--- src/rtl/ibex_pkg_pext.sv ---
//==============================================================================
// Module      : ibex_pkg_pext (package)
// Description : Shared types for the P-extension datapath. It holds the
//               operator and signedness encodings, the issue-stage state
//               encoding and the is_mult_op() classifier.
// Revision    : 1.0 - initial release
//==============================================================================
`default_nettype none

package ibex_pkg_pext;

    // P-extension operator encoding. This is the subset seen by the issue stage.
    typedef enum logic [4:0] {
        ZPN_ADD16   = 5'd0,
        ZPN_KADD16  = 5'd1,
        ZPN_KCRSA16 = 5'd2,
        ZPN_CRAS16  = 5'd3,
        ZPN_SMUL16  = 5'd4,
        ZPN_UMUL16  = 5'd5,
        ZPN_KMDA    = 5'd6,
        ZPN_SMAQA   = 5'd7,
        ZPN_KHM16   = 5'd8,
        ZPN_SMMUL   = 5'd9
    } zpn_op_e;

    // Element type and signedness.
    typedef enum logic [1:0] {
        ST_UNSIGNED = 2'd0,
        ST_SIGNED   = 2'd1,
        ST_MIXED    = 2'd2
    } signed_type_e;

    // States of the issue stage.
    typedef enum logic [1:0] {
        IDLE = 2'd0,
        EXEC = 2'd1,
        MULT = 2'd2,
        DONE = 2'd3
    } issue_state_e;

    // Returns 1 for operators that need the multi-cycle multiplier.
    function automatic logic is_mult_op(zpn_op_e op);
        logic r;
        case (op)
            ZPN_SMUL16, ZPN_UMUL16, ZPN_KMDA,
            ZPN_SMAQA,  ZPN_KHM16,  ZPN_SMMUL: r = 1'b1;
            default:                           r = 1'b0;
        endcase
        return r;
    endfunction

endpackage

`default_nettype wire

--- src/rtl/ibex_pext_issue_ov_csr.sv ---
//==============================================================================
// Module      : ibex_pext_ov_csr
// Description : Sticky saturation (vxsat) bit for the P-extension issue stage.
//               It also holds the OV flag that is pending for the op in flight.
// Revision    : 1.0 - initial release
// Ports       : capture_i       - latch set_ov_i as the pending flag
//               set_ov_i        - ALU saturation flag
//               commit_i        - result handshake; merges OV into sticky bit
//               commit_direct_i - commit uses set_ov_i instead of the pending
//                                 flag (bypassed ALU result)
//               clr_i           - CSR write clearing the sticky bit
//               ov_o            - sticky OV bit
//==============================================================================
`default_nettype none

module ibex_pext_ov_csr (
    input  logic clk_i,
    input  logic rst_ni,
    input  logic capture_i,
    input  logic set_ov_i,
    input  logic commit_i,
    input  logic commit_direct_i,
    input  logic clr_i,
    output logic ov_o
);

    logic ov_pend_q;
    logic ov_q;
    logic ov_d;
    logic w_set;

    assign w_set = commit_i && (commit_direct_i ? set_ov_i : ov_pend_q);

    // A set from a handshake takes priority over a simultaneous CSR clear.
    always_comb begin
        ov_d = ov_q;
        if (w_set) begin
            ov_d = 1'b1;
        end else if (clr_i) begin
            ov_d = 1'b0;
        end
    end

    always_ff @(posedge clk_i or negedge rst_ni) begin
        if (!rst_ni) begin
            ov_pend_q <= 1'b0;
            ov_q      <= 1'b0;
        end else begin
            if (capture_i) begin
                ov_pend_q <= set_ov_i;
            end
            ov_q <= ov_d;
        end
    end

    assign ov_o = ov_q;

endmodule

`default_nettype wire

--- src/rtl/ibex_pext_issue.sv ---
//==============================================================================
// Module      : ibex_pext_issue
// Description : Issue and sequencing stage in front of the P-extension ALU and
//               multiplier. It accepts one op at a time and registers its
//               operands. It drives the ALU or multiplier enables for the
//               required cycles, captures the result and OV flag, and presents
//               them to writeback.
// Revision    : 1.0 - initial release
// Config      : PEXT_ALU_BYPASS_EN - when defined, a non-mult result is offered
//               combinationally during EXEC, giving a 1-cycle latency.
// Ports       : valid_i/ready_o           - decoder handshake
//               kill_i                    - flush the in-flight op
//               operator_i, signed_operands_i, operand_a_i, operand_b_i - op in
//               alu_*_o, mult_en_o        - registered drive to ALU/mult
//               alu_result_i, alu_set_ov_i - ALU return path
//               result_valid_o/result_ready_i, result_o - writeback handshake
//               ov_o, ov_clr_i            - sticky vxsat bit and its clear
//==============================================================================
`default_nettype none

module ibex_pext_issue
    import ibex_pkg_pext::*;
#(
    parameter int unsigned MultCycles = 2
) (
    input  logic         clk_i,
    input  logic         rst_ni,
    input  logic         valid_i,
    output logic         ready_o,
    input  logic         kill_i,
    input  zpn_op_e      operator_i,
    input  signed_type_e signed_operands_i,
    input  logic [31:0]  operand_a_i,
    input  logic [31:0]  operand_b_i,
    output zpn_op_e      alu_operator_o,
    output signed_type_e alu_signed_operands_o,
    output logic [31:0]  alu_operand_a_o,
    output logic [31:0]  alu_operand_b_o,
    output logic         alu_enable_o,
    output logic         mult_en_o,
    input  logic [31:0]  alu_result_i,
    input  logic         alu_set_ov_i,
    output logic         result_valid_o,
    input  logic         result_ready_i,
    output logic [31:0]  result_o,
    output logic         ov_o,
    input  logic         ov_clr_i
);

`ifdef PEXT_ALU_BYPASS_EN
    localparam bit BypassEn = 1'b1;
`else
    localparam bit BypassEn = 1'b0;
`endif

    // Counter value of the last multiplier cycle.
    localparam logic [3:0] LastCnt = 4'(MultCycles - 1);

    issue_state_e state_q;
    zpn_op_e      operator_q;
    signed_type_e signed_q;
    logic [31:0]  op_a_q;
    logic [31:0]  op_b_q;
    logic [31:0]  result_q;
    logic [3:0]   cnt_q;
    logic         alu_en_q;
    logic         mult_en_q;
    logic         result_valid_q;

    logic w_bypass;
    logic w_capture;
    logic w_commit;

    assign w_bypass = BypassEn && (state_q == EXEC);

    // Points where the ALU output is sampled into the result/pending OV.
    assign w_capture = !kill_i &&
                       ((state_q == EXEC) || ((state_q == MULT) && (cnt_q == LastCnt)));

    assign w_commit = !kill_i && result_ready_i &&
                      ((state_q == DONE) || w_bypass);

    always_ff @(posedge clk_i or negedge rst_ni) begin
        if (!rst_ni) begin
            state_q        <= IDLE;
            operator_q     <= ZPN_ADD16;
            signed_q       <= ST_UNSIGNED;
            op_a_q         <= 32'd0;
            op_b_q         <= 32'd0;
            result_q       <= 32'd0;
            cnt_q          <= 4'd0;
            alu_en_q       <= 1'b0;
            mult_en_q      <= 1'b0;
            result_valid_q <= 1'b0;
        end else begin
            case (state_q)
                IDLE: begin
                    if (valid_i && !kill_i) begin
                        operator_q <= operator_i;
                        signed_q   <= signed_operands_i;
                        op_a_q     <= operand_a_i;
                        op_b_q     <= operand_b_i;
                        cnt_q      <= 4'd0;
                        if (is_mult_op(operator_i)) begin
                            state_q   <= MULT;
                            mult_en_q <= 1'b1;
                            // A single-cycle multiply also enables the ALU at once.
                            alu_en_q  <= (LastCnt == 4'd0);
                        end else begin
                            state_q  <= EXEC;
                            alu_en_q <= 1'b1;
                        end
                    end
                end
                EXEC: begin
                    alu_en_q <= 1'b0;
                    if (kill_i) begin
                        state_q <= IDLE;
                    end else if (w_bypass && result_ready_i) begin
                        // Result was taken straight from the ALU.
                        state_q <= IDLE;
                    end else begin
                        result_q       <= alu_result_i;
                        result_valid_q <= 1'b1;
                        state_q        <= DONE;
                    end
                end
                MULT: begin
                    if (kill_i) begin
                        state_q   <= IDLE;
                        mult_en_q <= 1'b0;
                        alu_en_q  <= 1'b0;
                    end else if (cnt_q == LastCnt) begin
                        result_q       <= alu_result_i;
                        result_valid_q <= 1'b1;
                        mult_en_q      <= 1'b0;
                        alu_en_q       <= 1'b0;
                        state_q        <= DONE;
                    end else begin
                        cnt_q    <= cnt_q + 4'd1;
                        alu_en_q <= ((cnt_q + 4'd1) == LastCnt);
                    end
                end
                DONE: begin
                    if (kill_i || result_ready_i) begin
                        result_valid_q <= 1'b0;
                        state_q        <= IDLE;
                    end
                end
                default: begin
                    state_q <= IDLE;
                end
            endcase
        end
    end

    ibex_pext_ov_csr u_ov_csr (
        .clk_i          (clk_i),
        .rst_ni         (rst_ni),
        .capture_i      (w_capture),
        .set_ov_i       (alu_set_ov_i),
        .commit_i       (w_commit),
        .commit_direct_i(w_bypass),
        .clr_i          (ov_clr_i),
        .ov_o           (ov_o)
    );

    assign ready_o               = (state_q == IDLE);
    assign alu_operator_o        = operator_q;
    assign alu_signed_operands_o = signed_q;
    assign alu_operand_a_o       = op_a_q;
    assign alu_operand_b_o       = op_b_q;
    assign alu_enable_o          = alu_en_q;
    assign mult_en_o             = mult_en_q;
    assign result_valid_o        = result_valid_q | w_bypass;
    assign result_o              = w_bypass ? alu_result_i : result_q;

endmodule

`default_nettype wire

--- config.mk ---
export PLATFORM = asap7
export DESIGN_NAME = ibex_pext_issue
export DESIGN_NICKNAME = d
export VERILOG_FILES = /design/src/rtl/ibex_pkg_pext.sv /design/src/rtl/ibex_pext_issue_ov_csr.sv /design/src/rtl/ibex_pext_issue.sv
export SDC_FILE = /design/constraint.sdc
export NUM_CORES = 1
export LEC_CHECK = 0
export ABC_AREA = 1
export CELL_PAD_IN_SITES_DETAIL_PLACEMENT = 2
export CELL_PAD_IN_SITES_GLOBAL_PLACEMENT = 2
export CORE_ASPECT_RATIO = 2
export CORE_UTILIZATION = 40
export CORNER = TC
export CTS_BUF_LIST = BUFx8_ASAP7_75t_R BUFx16f_ASAP7_75t_R
export DETAILED_ROUTE_END_ITERATION = 10
export DONT_BUFFER_PORTS = 1
export PLACE_DENSITY = 0.86
export SLEW_MARGIN = 20
export SYNTH_ARGS = -nofsm -noshare
export SYNTH_HDL_FRONTEND = slang
export SYNTH_SLANG_ARGS = --single-unit
--- constraint.sdc ---
# times in ps, capacitances in fF
create_clock -name clk_i -period 300 [get_ports clk_i]
set_input_delay 45 -clock clk_i [delete_from_list [all_inputs] [get_ports clk_i]]
set_output_delay 45 -clock clk_i [all_outputs]
set_load 5 [all_outputs]
==> results.md, run 1 <==
Setup path:
- The setup path with the least slack is of type reg -> reg.
- At the worst endpoint, the required time is 356 ps.
- The top fanout value on the critical path is 52.
- The source of the critical timing path is state_q[0].
- The worst register-to-register path has a depth of 7.
- The most critical setup path has its endpoint at alu_operand_b_o[9].
- STA classifies the critical path endpoint as a register.
- STA classifies the critical path startpoint as a register.
- The slack of the worst reg-to-reg path is 8 ps.
- For the worst setup path, the data arrival time is 348 ps.
- The startpoint identified for the worst register-to-register timing path is state_q[0].
- The worst register-to-register path ends at alu_operand_b_o[9].

Global routing:
- In the global route stage, overall resource usage came out at 0.125.
- The via count of the first global-routing pass is 6433.
- The first-pass GRT wire length is 4.08 mm.
- The maximum number of pins on one net before global-route repair is 115.
- The residual overflow from global routing is 0.

Logic synthesis:
- Synthesis inferred 114 register bits.
- For this run, the register share of the synthesized area comes to 0.528.
- The number of warnings printed during yosys synthesis is 1.
- The proportion of netlist area held by the largest area contributor is 0.528.
- The number of instances in the synthesized netlist is 572.
- The post-synth design cell area is 81.9 um2.
- The number of unique standard cell types used by synthesis is 27.
- Summed over all instances, the cell type with the most area after synthesis is DFFASRHQNx1_ASAP7_75t_R.
- The average footprint of a synthesized cell is 0.143 um2.
- By area the synthesized netlist is led by DFFASRHQNx1_ASAP7_75t_R (53%), NAND2x1_ASAP7_75t_R (18%), OA21x2_ASAP7_75t_R (8.8%).

Timing:
- At the pin with the least slew margin, the transition time is 116 ps.
- Headroom to the max-slew limit came out at 0.637.
- The routed design could run at a clock period as short as 292 ps.
- Setup total negative slack on the finished layout was measured at 0 ps.
- Setup violations remaining at the end of the flow were counted as 0.
- The number of max-slew violations in the final report is 0.
- The peak clock frequency supported by timing is 3420 MHz.
- The worst clock skew is 7.36 ps.
- The final-report hold violation count is 0.
- In the finished design, the share of the clock period the worst path needs comes to 0.975.
- Once routing completed, OpenROAD measured the worst setup slack at 7.62 ps.
- Setup repair after global routing left no endpoint under its margin.

Final layout:
- The area growth from synthesis to layout is 39.5%.
- The final antenna diode count is 0.
- The fraction of layout cells with a size suffix above 1 is 0.401.
- After the last flow step, the layout net total stands at 1027.
- The library cells used most frequently in the layout, excluding fill and tap cells, are BUFx2_ASAP7_75t_R (213), NAND2x1_ASAP7_75t_R (167), INVx1_ASAP7_75t_R (120), DFFASRHQNx1_ASAP7_75t_R (114), TIEHIx1_ASAP7_75t_R (114).
- In the final layout, flip-flops and latches occupy 43.2 um2.
- The leading cell type in the layout, fill and taps excluded is BUFx2_ASAP7_75t_R.
- The multi-input logic area is 31.0 um2.
- The filler cell count in the final layout is 1409.
- The post-route core utilization is 0.569.

Clocking:
- The clock reaches the later pin of the worst-skew pair after 78 ps.
- The clock tree from TritonCTS is done.
- After clock tree synthesis, the clock-pin slew on the worst setup and hold paths is 12 ps.
- The root buffer cell chosen for the clock tree is BUFx8_ASAP7_75t_R.
- The clock sink total is 114.
- The clock passes through at most 2 buffers.
- The depth of the CTS H-tree is 4.
- Clock tree synthesis inserted a total of 17 buffers.

Floorplanning:
- The floorplan step defined a die boundary enclosing 269 um2.
- The count of boundary I/O pins is 218.
- For this configuration, the core starts out at a cell density of 0.408.
- The width of the die is 12.1 um.
- The core region is 201 um2.
- Measured along the y axis, the die boundary spans 22.2 um.
- The number of cell rows is 74.

Place:
- OpenSTA, run right after detailed placement, puts the worst setup slack at 10.2 ps.
- The sum of net half-perimeters after detailed placement is 1.63 mm.
- During placement, the flow inserted port buffers numbering 0.
- The final weighted congestion in routability-driven placement is 0.548.

Detailed routing:
- The ratio of routed vias to standard cells is 6.05.
- The final routed DRC violation total is 0.
- The total via count after detailed routing is 6521.
- The total wirelength of the detailed-routed design is 3.03 mm.
- The number of detailed-route iterations in the first pass is 4.
- The count of antenna-violating nets left after detailed routing is 0.
- The number of DRC violations after detailed-routing iteration 0 is 174.
- The wire length per cell after detailed routing is 2.81 um.

Power and ir drop:
- The analysis attributes to cell leakage a power of 79.8 nW.
- The maximum resistive drop on vdd is 0.00836 V.
- The total power density per cell area is 27200 nW/um2.

Hold path:
- In this run the worst hold path is classified as in -> reg.

Run:
- The tool flagged a number of max-cap violations equal to 0.

Outcome:
- The flow ran to the end, and the final reports show no timing, DRC or antenna violations.
## metrics by stage
step / power [mW] / instances / hold WS [ps] / instance area, um2
detailed placement: 2.18 / 827 / 26.2 / 91.0
floorplan: 2.04 / 685 / 23.8 / 86.9
global route: 3.18 / 1078 / 0.305 / 114
CTS: 3.00 / 1033 / -24.1 / 110
finish: 3.11 / 1078 / 1.50 / 114
global placement: 2.14 / 827 / 25.9 / 91.0
## worst max-delay path, stage by stage, from the launching register on
cell and delay, ps:
DFFASRHQNx1_ASAP7_75t_R 58, BUFx6f_ASAP7_75t_R 24, NAND2x1_ASAP7_75t_R 20, OR2x2_ASAP7_75t_R 38, BUFx10_ASAP7_75t_R 37, NAND2x1_ASAP7_75t_R 26
OA21x2_ASAP7_75t_R 25, BUFx2_ASAP7_75t_R 19
## worst min path at each step
| stage | start | to | slack [ps] | depth (start not counted) |
|---|---|---|---|---|
| floorplan | rst_ni | alu_enable_o | 24 | 0 |
| global placement | rst_ni | alu_operand_a_o[12] | 26 | 0 |
| detailed placement | rst_ni | alu_operand_a_o[12] | 26 | 0 |
| CTS | operand_b_i[25] | alu_operand_b_o[25] | -24 | 1 |
| global route | operator_i[1] | alu_operator_o[1] | 0.3 | 3 |
| finish | operator_i[1] | alu_operator_o[1] | 2 | 3 |
## logic make-up (layout without fill, tap and decap cells)
| kind of cell | after synthesis | after routing | synth area share |
|---|---|---|---|
| other cells | 1 | 114 | 0.000534 |
| flops | 114 | 114 | 0.528 |
| compound gates | 95 | 95 | 0.122 |
| buf+inv | 145 | 390 | 0.0940 |
| simple gates | 217 | 217 | 0.256 |
## area by class of cell
type / instances / share of cell area
Multi-Input combinational cell: 312 / 0.271
Inverter: 122 / 0.0473
Timing Repair Buffer: 236 / 0.164
Clock inverter: 12 / 0.00676
Sequential cell: 114 / 0.378
Clock buffer: 20 / 0.0510
Tap cell: 148 / 0.0378
Tie cell: 114 / 0.0436
## registers in the layout, summed over array words and instances (netlist names), 2 cells and up
name / flops
cnt_q: 4
alu_operator_o: 5
alu_operand_b_o: 32
alu_signed_operands_o: 2
alu_operand_a_o: 32
state_q: 2
result_q: 32
## where the power goes
| part | switching, mW | total, mW | internal (mW) |
|---|---|---|---|
| clock | 0.230 | 0.649 | 0.419 |
| combinational | 0.993 | 1.55 | 0.556 |
| sequential | 0.147 | 0.908 | 0.762 |
| total | 1.37 | 3.11 | 1.74 |
## synthesized netlist by cell type
cell	count
OR2x2_ASAP7_75t_R	1
BUFx12f_ASAP7_75t_R	1
AND3x1_ASAP7_75t_R	3
NAND3x1_ASAP7_75t_R	3
BUFx6f_ASAP7_75t_R	5
AO21x1_ASAP7_75t_R	4
INVx3_ASAP7_75t_R	2
AND3x4_ASAP7_75t_R	1
AOI21x1_ASAP7_75t_R	8
AOI22x1_ASAP7_75t_R	1
BUFx2_ASAP7_75t_R	13
NOR2x1_ASAP7_75t_R	8
NAND2x1_ASAP7_75t_R	167
INVx1_ASAP7_75t_R	119
INVx2_ASAP7_75t_R	1
OA21x2_ASAP7_75t_R	71
DFFASRHQNx1_ASAP7_75t_R	114
AND2x2_ASAP7_75t_R	4
OR4x1_ASAP7_75t_R	1
OAI21x1_ASAP7_75t_R	11
OR3x1_ASAP7_75t_R	1
BUFx3_ASAP7_75t_R	4
NAND2x2_ASAP7_75t_R	23
AND2x4_ASAP7_75t_R	1
NOR2x2_ASAP7_75t_R	2
NOR3x1_ASAP7_75t_R	2
TIEHIx1_ASAP7_75t_R	1
## what timing repair did
item,4_1_cts,5_1_grt
setup buffers,0,4
hold buffers,174,40
endpoints found under the setup margin,0,96
hold endpoints to repair,221,75
## per-layer routing
layer  GRT usage  wire (um)
M2         0.211        867
M5        0.0466        150
M7             0          0
M6             0          0
M4        0.0394        230
M3         0.302       1780
No activity file was read; power rests on OpenSTA's default activity.
==> run 2, diff against run 1 <==
--- a/config.mk
+++ b/config.mk
@@ -8,12 +8,12 @@
 export ABC_AREA = 1
 export CELL_PAD_IN_SITES_DETAIL_PLACEMENT = 2
 export CELL_PAD_IN_SITES_GLOBAL_PLACEMENT = 2
-export CORE_ASPECT_RATIO = 2
 export CORE_UTILIZATION = 40
 export CORNER = TC
 export CTS_BUF_LIST = BUFx8_ASAP7_75t_R BUFx16f_ASAP7_75t_R
 export DETAILED_ROUTE_END_ITERATION = 10
 export DONT_BUFFER_PORTS = 1
+export GPL_TIMING_DRIVEN = 0
 export PLACE_DENSITY = 0.86
 export SLEW_MARGIN = 20
 export SYNTH_ARGS = -nofsm -noshare
==> results.md, run 2 (same netlist as run 1, synthesis figures left out) <==
Timing:
- The peak clock frequency supported by timing is 3490 MHz (was 3420 MHz).
- The worst clock skew was 5.34 ps (was 7.36 ps).
- The share of the clock period used by the worst path is 0.955 (was 0.975).
- The worst hold-check slack is 1.53 ps (was 1.50 ps).
- The relative slew slack was 0.254 (was 0.637).
- The transition time at the pin with the least slew margin is 239 ps (was 116 ps).
- Unrepaired setup endpoints after global routing: false (unchanged).
- The final-report hold violation count is 0 (unchanged).
- The number of max-slew violations in the final report is 0 (unchanged).
- The setup-violating endpoint count in the final report is 0 (unchanged).
- The total negative setup slack is 0 ps (unchanged).
- The minimum clock period is 286 ps (was 292 ps).

Setup path:
- The reg-to-reg startpoint is cnt_q[0] (was state_q[0]).
- The cell repeated most along the worst path is NAND2x1_ASAP7_75t_R (unchanged).
- The number of cell instances on the worst register-to-register path is 8 (was 7).
- The top fanout value on the critical path came to 10 (was 52).
- The slack of the worst reg-to-reg path is 14 ps (was 8 ps).
- The worst-path cell with the longest stage delay is DFFASRHQNx1_ASAP7_75t_R (unchanged).
- The endpoint arrival time on the critical path is 340 ps (was 348 ps).
- The type of the worst setup path is reg -> reg (unchanged).
- The gate family responsible for the most delay along the worst path is buffers and inverters (was simple AND/OR/NAND/NOR gates).
- The type of element launching the critical path is a register (unchanged).
- The worst path buffer plus inverter count is 3 (unchanged).
- The endpoint of the lowest-slack register-to-register path is result_q[13] (was alu_operand_b_o[9]).
- CP cell instances: INVx1, NAND2x1, OAI21x1, INVx2, NOR2x2, BUFx6f, NAND2x1, NAND2x1 (was BUFx6f, NAND2x1, OR2x2, BUFx10, NAND2x1, OA21x2, BUFx2).
- The critical path required time came to 353 ps (was 356 ps).
- The largest stage delay on the critical path came to 71 ps (was 58 ps).
- The type of element capturing the critical path is a register (unchanged).

Final layout:
- The leading cell type in the layout, fill and taps excluded was BUFx2_ASAP7_75t_R (unchanged).
- Leading cell types in the layout, fill and taps excluded: BUFx2_ASAP7_75t_R (226), NAND2x1_ASAP7_75t_R (167), INVx1_ASAP7_75t_R (119), DFFASRHQNx1_ASAP7_75t_R (114), TIEHIx1_ASAP7_75t_R (114) (was BUFx2_ASAP7_75t_R (213), NAND2x1_ASAP7_75t_R (167), INVx1_ASAP7_75t_R (120), DFFASRHQNx1_ASAP7_75t_R (114), TIEHIx1_ASAP7_75t_R (114)).
- The final antenna diode count came to 0 (unchanged).
- The number of nets in the layout is 1033 (was 1027).
- The synthesis-to-finish area growth is 37.7% (was 39.5%).
- The fraction of layout cells with a size suffix above 1 is 0.405 (was 0.401).

Floorplanning:
- The area of the core is 200 um2 (was 201 um2).
- The width of the die is 16.3 um (was 12.1 um).
- The count of boundary I/O pins is 218 (unchanged).
- The die area came to 266 um2 (was 269 um2).
- The number of cell rows came to 52 (was 74).
- The die boundary height is 16.3 um (was 22.2 um).
- The effective utilization at floorplan was 0.409 (was 0.408).

Detailed routing:
- The total wirelength of the detailed-routed design is 2.97 mm (was 3.03 mm).
- The number of DRC violations after detailed-routing iteration 0 is 122 (was 174).
- The total via count after detailed routing is 6709 (was 6521).
- The final routed DRC violation total was 0 (unchanged).
- The wire length per cell after detailed routing came to 2.86 um (was 2.81 um).
- The count of antenna-violating nets left after detailed routing came to 0 (unchanged).
- The number of detailed-route iterations in the first pass is 4 (unchanged).
- The ratio of routed vias to standard cells is 6.46 (was 6.05).

Global routing:
- The residual overflow from global routing was 0 (unchanged).
- The maximum number of pins on one net before global-route repair is 115 (unchanged).
- The via count of the first global-routing pass came to 6475 (was 6433).
- The aggregate global-route resource usage was 0.122 (was 0.125).
- The first-pass GRT wire length is 3.98 mm (was 4.08 mm).

Power and ir drop:
- The power after layout came to 2.94 mW (was 3.11 mW).
- The total power density per cell area was 26100 nW/um2 (was 27200 nW/um2).
- The static leakage is 78.3 nW (was 79.8 nW).
- The maximum resistive drop on vdd is 0.00635 V (was 0.00836 V).

Clocking:
- The depth of the CTS H-tree is 4 (unchanged).
- The cell at the root of the clock tree is BUFx8_ASAP7_75t_R (unchanged).
- The clock tree from TritonCTS is done (unchanged).
- The clock sink total came to 114 (unchanged).
- The clock slew seen by the registers of the worst setup and hold paths came to 13 ps (was 12 ps).
- The total CTS buffers is 17 (unchanged).
- The clock network latency to the later pin of the worst-skew pair is 75 ps (was 78 ps).
- The maximum clock insertion buffer count was 2 (unchanged).

Place:
- The final weighted congestion in routability-driven placement is 0.561 (was 0.548).
- The total of buffers placed on input and output ports came to 0 (unchanged).
- The sum of net half-perimeters after detailed placement is 1.52 mm (was 1.63 mm).

Hold path:
- The class of the tightest hold or removal check is in -> async (was in -> reg).

Run:
- The number of maximum-capacitance constraint violations is 0 (unchanged).

Outcome:
- Outcome: complete, no violations (unchanged).
## run 2: cell count changes in the layout (fill, tap and decap cells not counted)
cell,delta
BUFx10_ASAP7_75t_R,-1
INVx5_ASAP7_75t_R,+2
INVx2_ASAP7_75t_R,-2
BUFx12f_ASAP7_75t_R,+1
INVx1_ASAP7_75t_R,-1
INVx3_ASAP7_75t_R,-1
CKINVDCx5p33_ASAP7_75t_R,+1
BUFx2_ASAP7_75t_R,+13
BUFx3_ASAP7_75t_R,-3
BUFx6f_ASAP7_75t_R,-4
BUFx4f_ASAP7_75t_R,+2
BUFx8_ASAP7_75t_R,-4
INVx4_ASAP7_75t_R,+3
BUFx24_ASAP7_75t_R,-1
## run 2: timing repair
item,in CTS,in global routing
setup buffers,1,4
endpoints found under the hold margin,221,56
hold buffers,165,49
setup endpoints to repair,18,95
## run 2: how the worst max path moves through the flow
stage                              end  slack, ps  startpoint  depth (start not counted)
after floorplan            result_q[0]         27  state_q[0]                          7
after global placement    result_q[27]          7  state_q[0]                          7
after detailed placement  result_q[26]        0.1  state_q[0]                          7
after CTS                 result_q[29]        0.6    cnt_q[0]                          8
after global routing      result_q[13]          2    cnt_q[0]                          8
final                     result_q[13]         14    cnt_q[0]                          8
## run 2: final cells by class
cell class | count | area, um2
tie cells | 114 | 4.99
repair buffers | 219 | 16.2
multi-input cells | 312 | 31.0
well taps | 104 | 3.03
fillers | 1389 | 87.4
plain buffers | 23 | 2.35
inverters | 122 | 5.42
clock inverters | 14 | 1.31
flip-flops and latches | 114 | 43.2
clock buffers | 17 | 5.31
## run 2: worst reg2reg max path, stage by stage, from the launching register on
cell and delay, ps:
DFFASRHQNx1_ASAP7_75t_R 71, INVx1_ASAP7_75t_R 26, NAND2x1_ASAP7_75t_R 19, OAI21x1_ASAP7_75t_R 34, INVx2_ASAP7_75t_R 22, NOR2x2_ASAP7_75t_R 27
BUFx6f_ASAP7_75t_R 33, NAND2x1_ASAP7_75t_R 15, NAND2x1_ASAP7_75t_R 17
## run 2: stage by stage
step	std cells	instance area, um2	setup WS (ps)	utilization
floorplan	685	86.9	27.4	-
global placement	789	89.9	6.64	0.449
detailed placement	789	89.9	0.110	0.449
CTS	986	109	0.586	0.543
global route	1039	113	2.15	0.563
finish	1039	113	13.6	0.563
## run 2: where the power goes
part	internal [mW]	switching (mW)	total, mW
Sequential	0.762	0.148	0.910
Combinational	0.451	0.941	1.39
Clock	0.393	0.244	0.638
## run 2: routing by layer
layer,wire length [um],track usage
M2,942,0.241
M3,1580,0.273
M4,291,0.0391
M5,157,0.0391
M6,0,0
M7,0,0
==> run 3, diff against run 2 <==
--- a/config.mk
+++ b/config.mk
@@ -8,6 +8,7 @@
 export ABC_AREA = 1
 export CELL_PAD_IN_SITES_DETAIL_PLACEMENT = 2
 export CELL_PAD_IN_SITES_GLOBAL_PLACEMENT = 2
+export CORE_ASPECT_RATIO = 0.7
 export CORE_UTILIZATION = 40
 export CORNER = TC
 export CTS_BUF_LIST = BUFx8_ASAP7_75t_R BUFx16f_ASAP7_75t_R
@@ -15,6 +16,7 @@
 export DONT_BUFFER_PORTS = 1
 export GPL_TIMING_DRIVEN = 0
 export PLACE_DENSITY = 0.86
+export RECOVER_POWER = 100
 export SLEW_MARGIN = 20
 export SYNTH_ARGS = -nofsm -noshare
 export SYNTH_HDL_FRONTEND = slang
==> results.md, run 3 (same netlist as run 1, synthesis figures left out) <==
Global routing:
- The residual overflow from global routing is 0 (unchanged).
- The aggregate global-route resource usage was 0.115 (was 0.122).
- The first-pass GRT wire length is 3.76 mm (was 3.98 mm).
- The maximum number of pins on one net before global-route repair came to 115 (unchanged).
- The via count of the first global-routing pass is 6465 (was 6475).

Detailed routing:
- The final routed DRC violation total came to 0 (unchanged).
- The number of detailed-route iterations in the first pass is 4 (unchanged).
- The total wirelength of the detailed-routed design was 2.82 mm (was 2.97 mm).
- The wire length per cell after detailed routing came to 2.75 um (was 2.86 um).
- The count of antenna-violating nets left after detailed routing is 0 (unchanged).
- The number of DRC violations after detailed-routing iteration 0 is 122 (unchanged).
- The ratio of routed vias to standard cells is 6.48 (was 6.46).
- The total via count after detailed routing was 6634 (was 6709).

Final layout:
- The fraction of layout cells with a size suffix above 1 is 0.407 (was 0.405).
- The leading cell type in the layout, fill and taps excluded is BUFx2_ASAP7_75t_R (unchanged).
- Leading cell types in the layout, fill and taps excluded: BUFx2_ASAP7_75t_R (227), NAND2x1_ASAP7_75t_R (167), INVx1_ASAP7_75t_R (118), DFFASRHQNx1_ASAP7_75t_R (114), TIEHIx1_ASAP7_75t_R (114) (was BUFx2_ASAP7_75t_R (226), NAND2x1_ASAP7_75t_R (167), INVx1_ASAP7_75t_R (119), DFFASRHQNx1_ASAP7_75t_R (114), TIEHIx1_ASAP7_75t_R (114)).
- The filler cell count in the final layout is 1433 (was 1389).
- The synthesis-to-finish area growth is 37.0% (was 37.7%).
- The final cell area excluding filler cells was 112 um2 (was 113 um2).
- The final antenna diode count came to 0 (unchanged).
- The number of nets in the layout is 1035 (was 1033).
- The post-route core utilization came to 0.554 (was 0.563).

Setup path:
- The top fanout value on the critical path came to 10 (unchanged).
- The number of cell instances on the worst register-to-register path came to 8 (unchanged).
- The type of element capturing the critical path is a register (unchanged).
- The source of the critical timing path is cnt_q[0] (unchanged).
- The type of element launching the critical path is a register (unchanged).
- The critical path required time is 355 ps (was 353 ps).
- The endpoint of the lowest-slack register-to-register path is result_q[24] (was result_q[13]).
- The slack of the worst reg-to-reg path is 6 ps (was 14 ps).
- The type of the worst setup path is reg -> reg (unchanged).
- The reg-to-reg startpoint is cnt_q[0] (unchanged).
- The endpoint arrival time on the critical path is 349 ps (was 340 ps).

Timing:
- The relative slew slack came to -0.653 (was 0.254).
- The worst hold-check slack came to 5.78 ps (was 1.53 ps).
- The worst clock skew was 5.78 ps (was 5.34 ps).
- The number of max-slew violations in the final report came to 115 (was 0).
- The final-report hold violation count is 0 (unchanged).
- The peak clock frequency supported by timing is 3400 MHz (was 3490 MHz).
- The transition time at the pin with the least slew margin is 529 ps (was 239 ps).
- The setup-violating endpoint count in the final report came to 0 (unchanged).
- The post-layout worst setup margin is 6.14 ps (was 13.6 ps).
- The minimum clock period came to 294 ps (was 286 ps).
- The share of the clock period used by the worst path is 0.980 (was 0.955).

Clocking:
- The cell at the root of the clock tree is BUFx8_ASAP7_75t_R (unchanged).
- The clock network latency to the later pin of the worst-skew pair came to 77 ps (was 75 ps).
- The total CTS buffers was 17 (unchanged).
- The depth of the CTS H-tree was 4 (unchanged).
- The clock tree from TritonCTS is done (unchanged).
- The clock slew seen by the registers of the worst setup and hold paths is 12 ps (was 13 ps).
- The clock sink total is 114 (unchanged).
- The maximum clock insertion buffer count is 2 (unchanged).

Floorplanning:
- The count of boundary I/O pins was 218 (unchanged).
- The area of the core is 203 um2 (was 200 um2).
- The width of the die is 19.1 um (was 16.3 um).
- The effective utilization at floorplan is 0.404 (was 0.409).
- The die area was 267 um2 (was 266 um2).
- The die boundary height is 14.0 um (was 16.3 um).
- The number of cell rows is 44 (was 52).

Hold path:
- The worst hold path terminates at state_q[0].
- The class of the tightest hold or removal check is in -> reg (was in -> async).
- The number of cells on the worst hold path is 3.
- In this run the most critical hold path is launched from kill_i.

Place:
- The total of buffers placed on input and output ports is 0 (unchanged).
- The final weighted congestion in routability-driven placement is 0.553 (was 0.561).
- The sum of net half-perimeters after detailed placement is 1.48 mm (was 1.52 mm).
- The worst setup slack before clock tree synthesis is 4.27 ps (was 0.110 ps).
- The placement-stage cell area is 89.4 um2 (was 89.9 um2).

Outcome:
- Outcome: finished with violations (was complete, no violations).
- The checks that failed: max-capacitance violations, max-slew violations.

Power and ir drop:
- The total power density per cell area came to 26200 nW/um2 (was 26100 nW/um2).
- The power after layout came to 2.94 mW (about the same).
- The static leakage is 78.4 nW (was 78.3 nW).
- The maximum resistive drop on vdd was 0.00684 V (was 0.00635 V).

Run:
- The number of maximum-capacitance constraint violations was 1 (was 0).
-- run 3: changes by cell type in the layout (fill, tap and decap cells not counted), sizes merged --
| cell | delta |
|---|---|
| BUF | +5 |
| INV | -3 |
| CKINVDC | -1 |
-- run 3: final cells by class --
type                    instances  area, um2  share of cell area
clock buffers                  20       5.83              0.0520
well taps                      88       2.57              0.0229
inverters                     122       5.42              0.0483
repair buffers                221       16.3               0.145
flip-flops and latches        114       43.2               0.385
tie cells                     114       4.99              0.0444
clock inverters                10      0.729             0.00650
plain buffers                  23       2.29              0.0204
multi-input cells             312       30.9               0.275
-- run 3: worst max-delay path by stage --
| stage | to | depth (start not counted) |
|---|---|---|
| after floorplan | result_q[0] | 7 |
| after global routing | result_q[19] | 8 |
| final | result_q[24] | 8 |
| after CTS | alu_operand_a_o[29] | 6 |
| after detailed placement | result_q[0] | 7 |
| after global placement | result_q[1] | 7 |
-- run 3: metrics by stage --
| stage | TNS, ps | cells |
|---|---|---|
| after floorplan | 0 | 685 |
| after global placement | 0 | 773 |
| after detailed placement | 0 | 773 |
| after CTS | 0 | 964 |
| after global routing | -5.96 | 1024 |
| final | 0 | 1024 |
-- run 3: critical path, cell delays in order, from the launching register on --
cell                     delay (ps)
DFFASRHQNx1_ASAP7_75t_R          79
INVx2_ASAP7_75t_R                20
NAND2x1_ASAP7_75t_R              18
OAI21x1_ASAP7_75t_R              36
INVx2_ASAP7_75t_R                22
NOR2x2_ASAP7_75t_R               27
BUFx6f_ASAP7_75t_R               31
NAND2x1_ASAP7_75t_R              18
NAND2x2_ASAP7_75t_R              13
-- run 3: timing repair --
action	4_1_cts	5_1_grt
hold buffers	161	53
endpoints found under the hold margin	221	59
setup endpoints to repair	0	97
setup buffers	0	7
-- run 3: layer usage --
layer  vias up  wire (um)  track usage
M6           0          0            0
M3         518       1480        0.255
M2        3670        920        0.219
M1        2279          -            -
M5           0        159       0.0406
M7           -          0            0
M4         167        264       0.0453
-- run 3: where the power goes --
| part | internal, mW | total [mW] | switching (mW) |
|---|---|---|---|
| clock network | 0.419 | 0.649 | 0.229 |
| registers | 0.763 | 0.910 | 0.147 |
| logic | 0.452 | 1.38 | 0.928 |
| total | 1.64 | 2.94 | 1.30 |
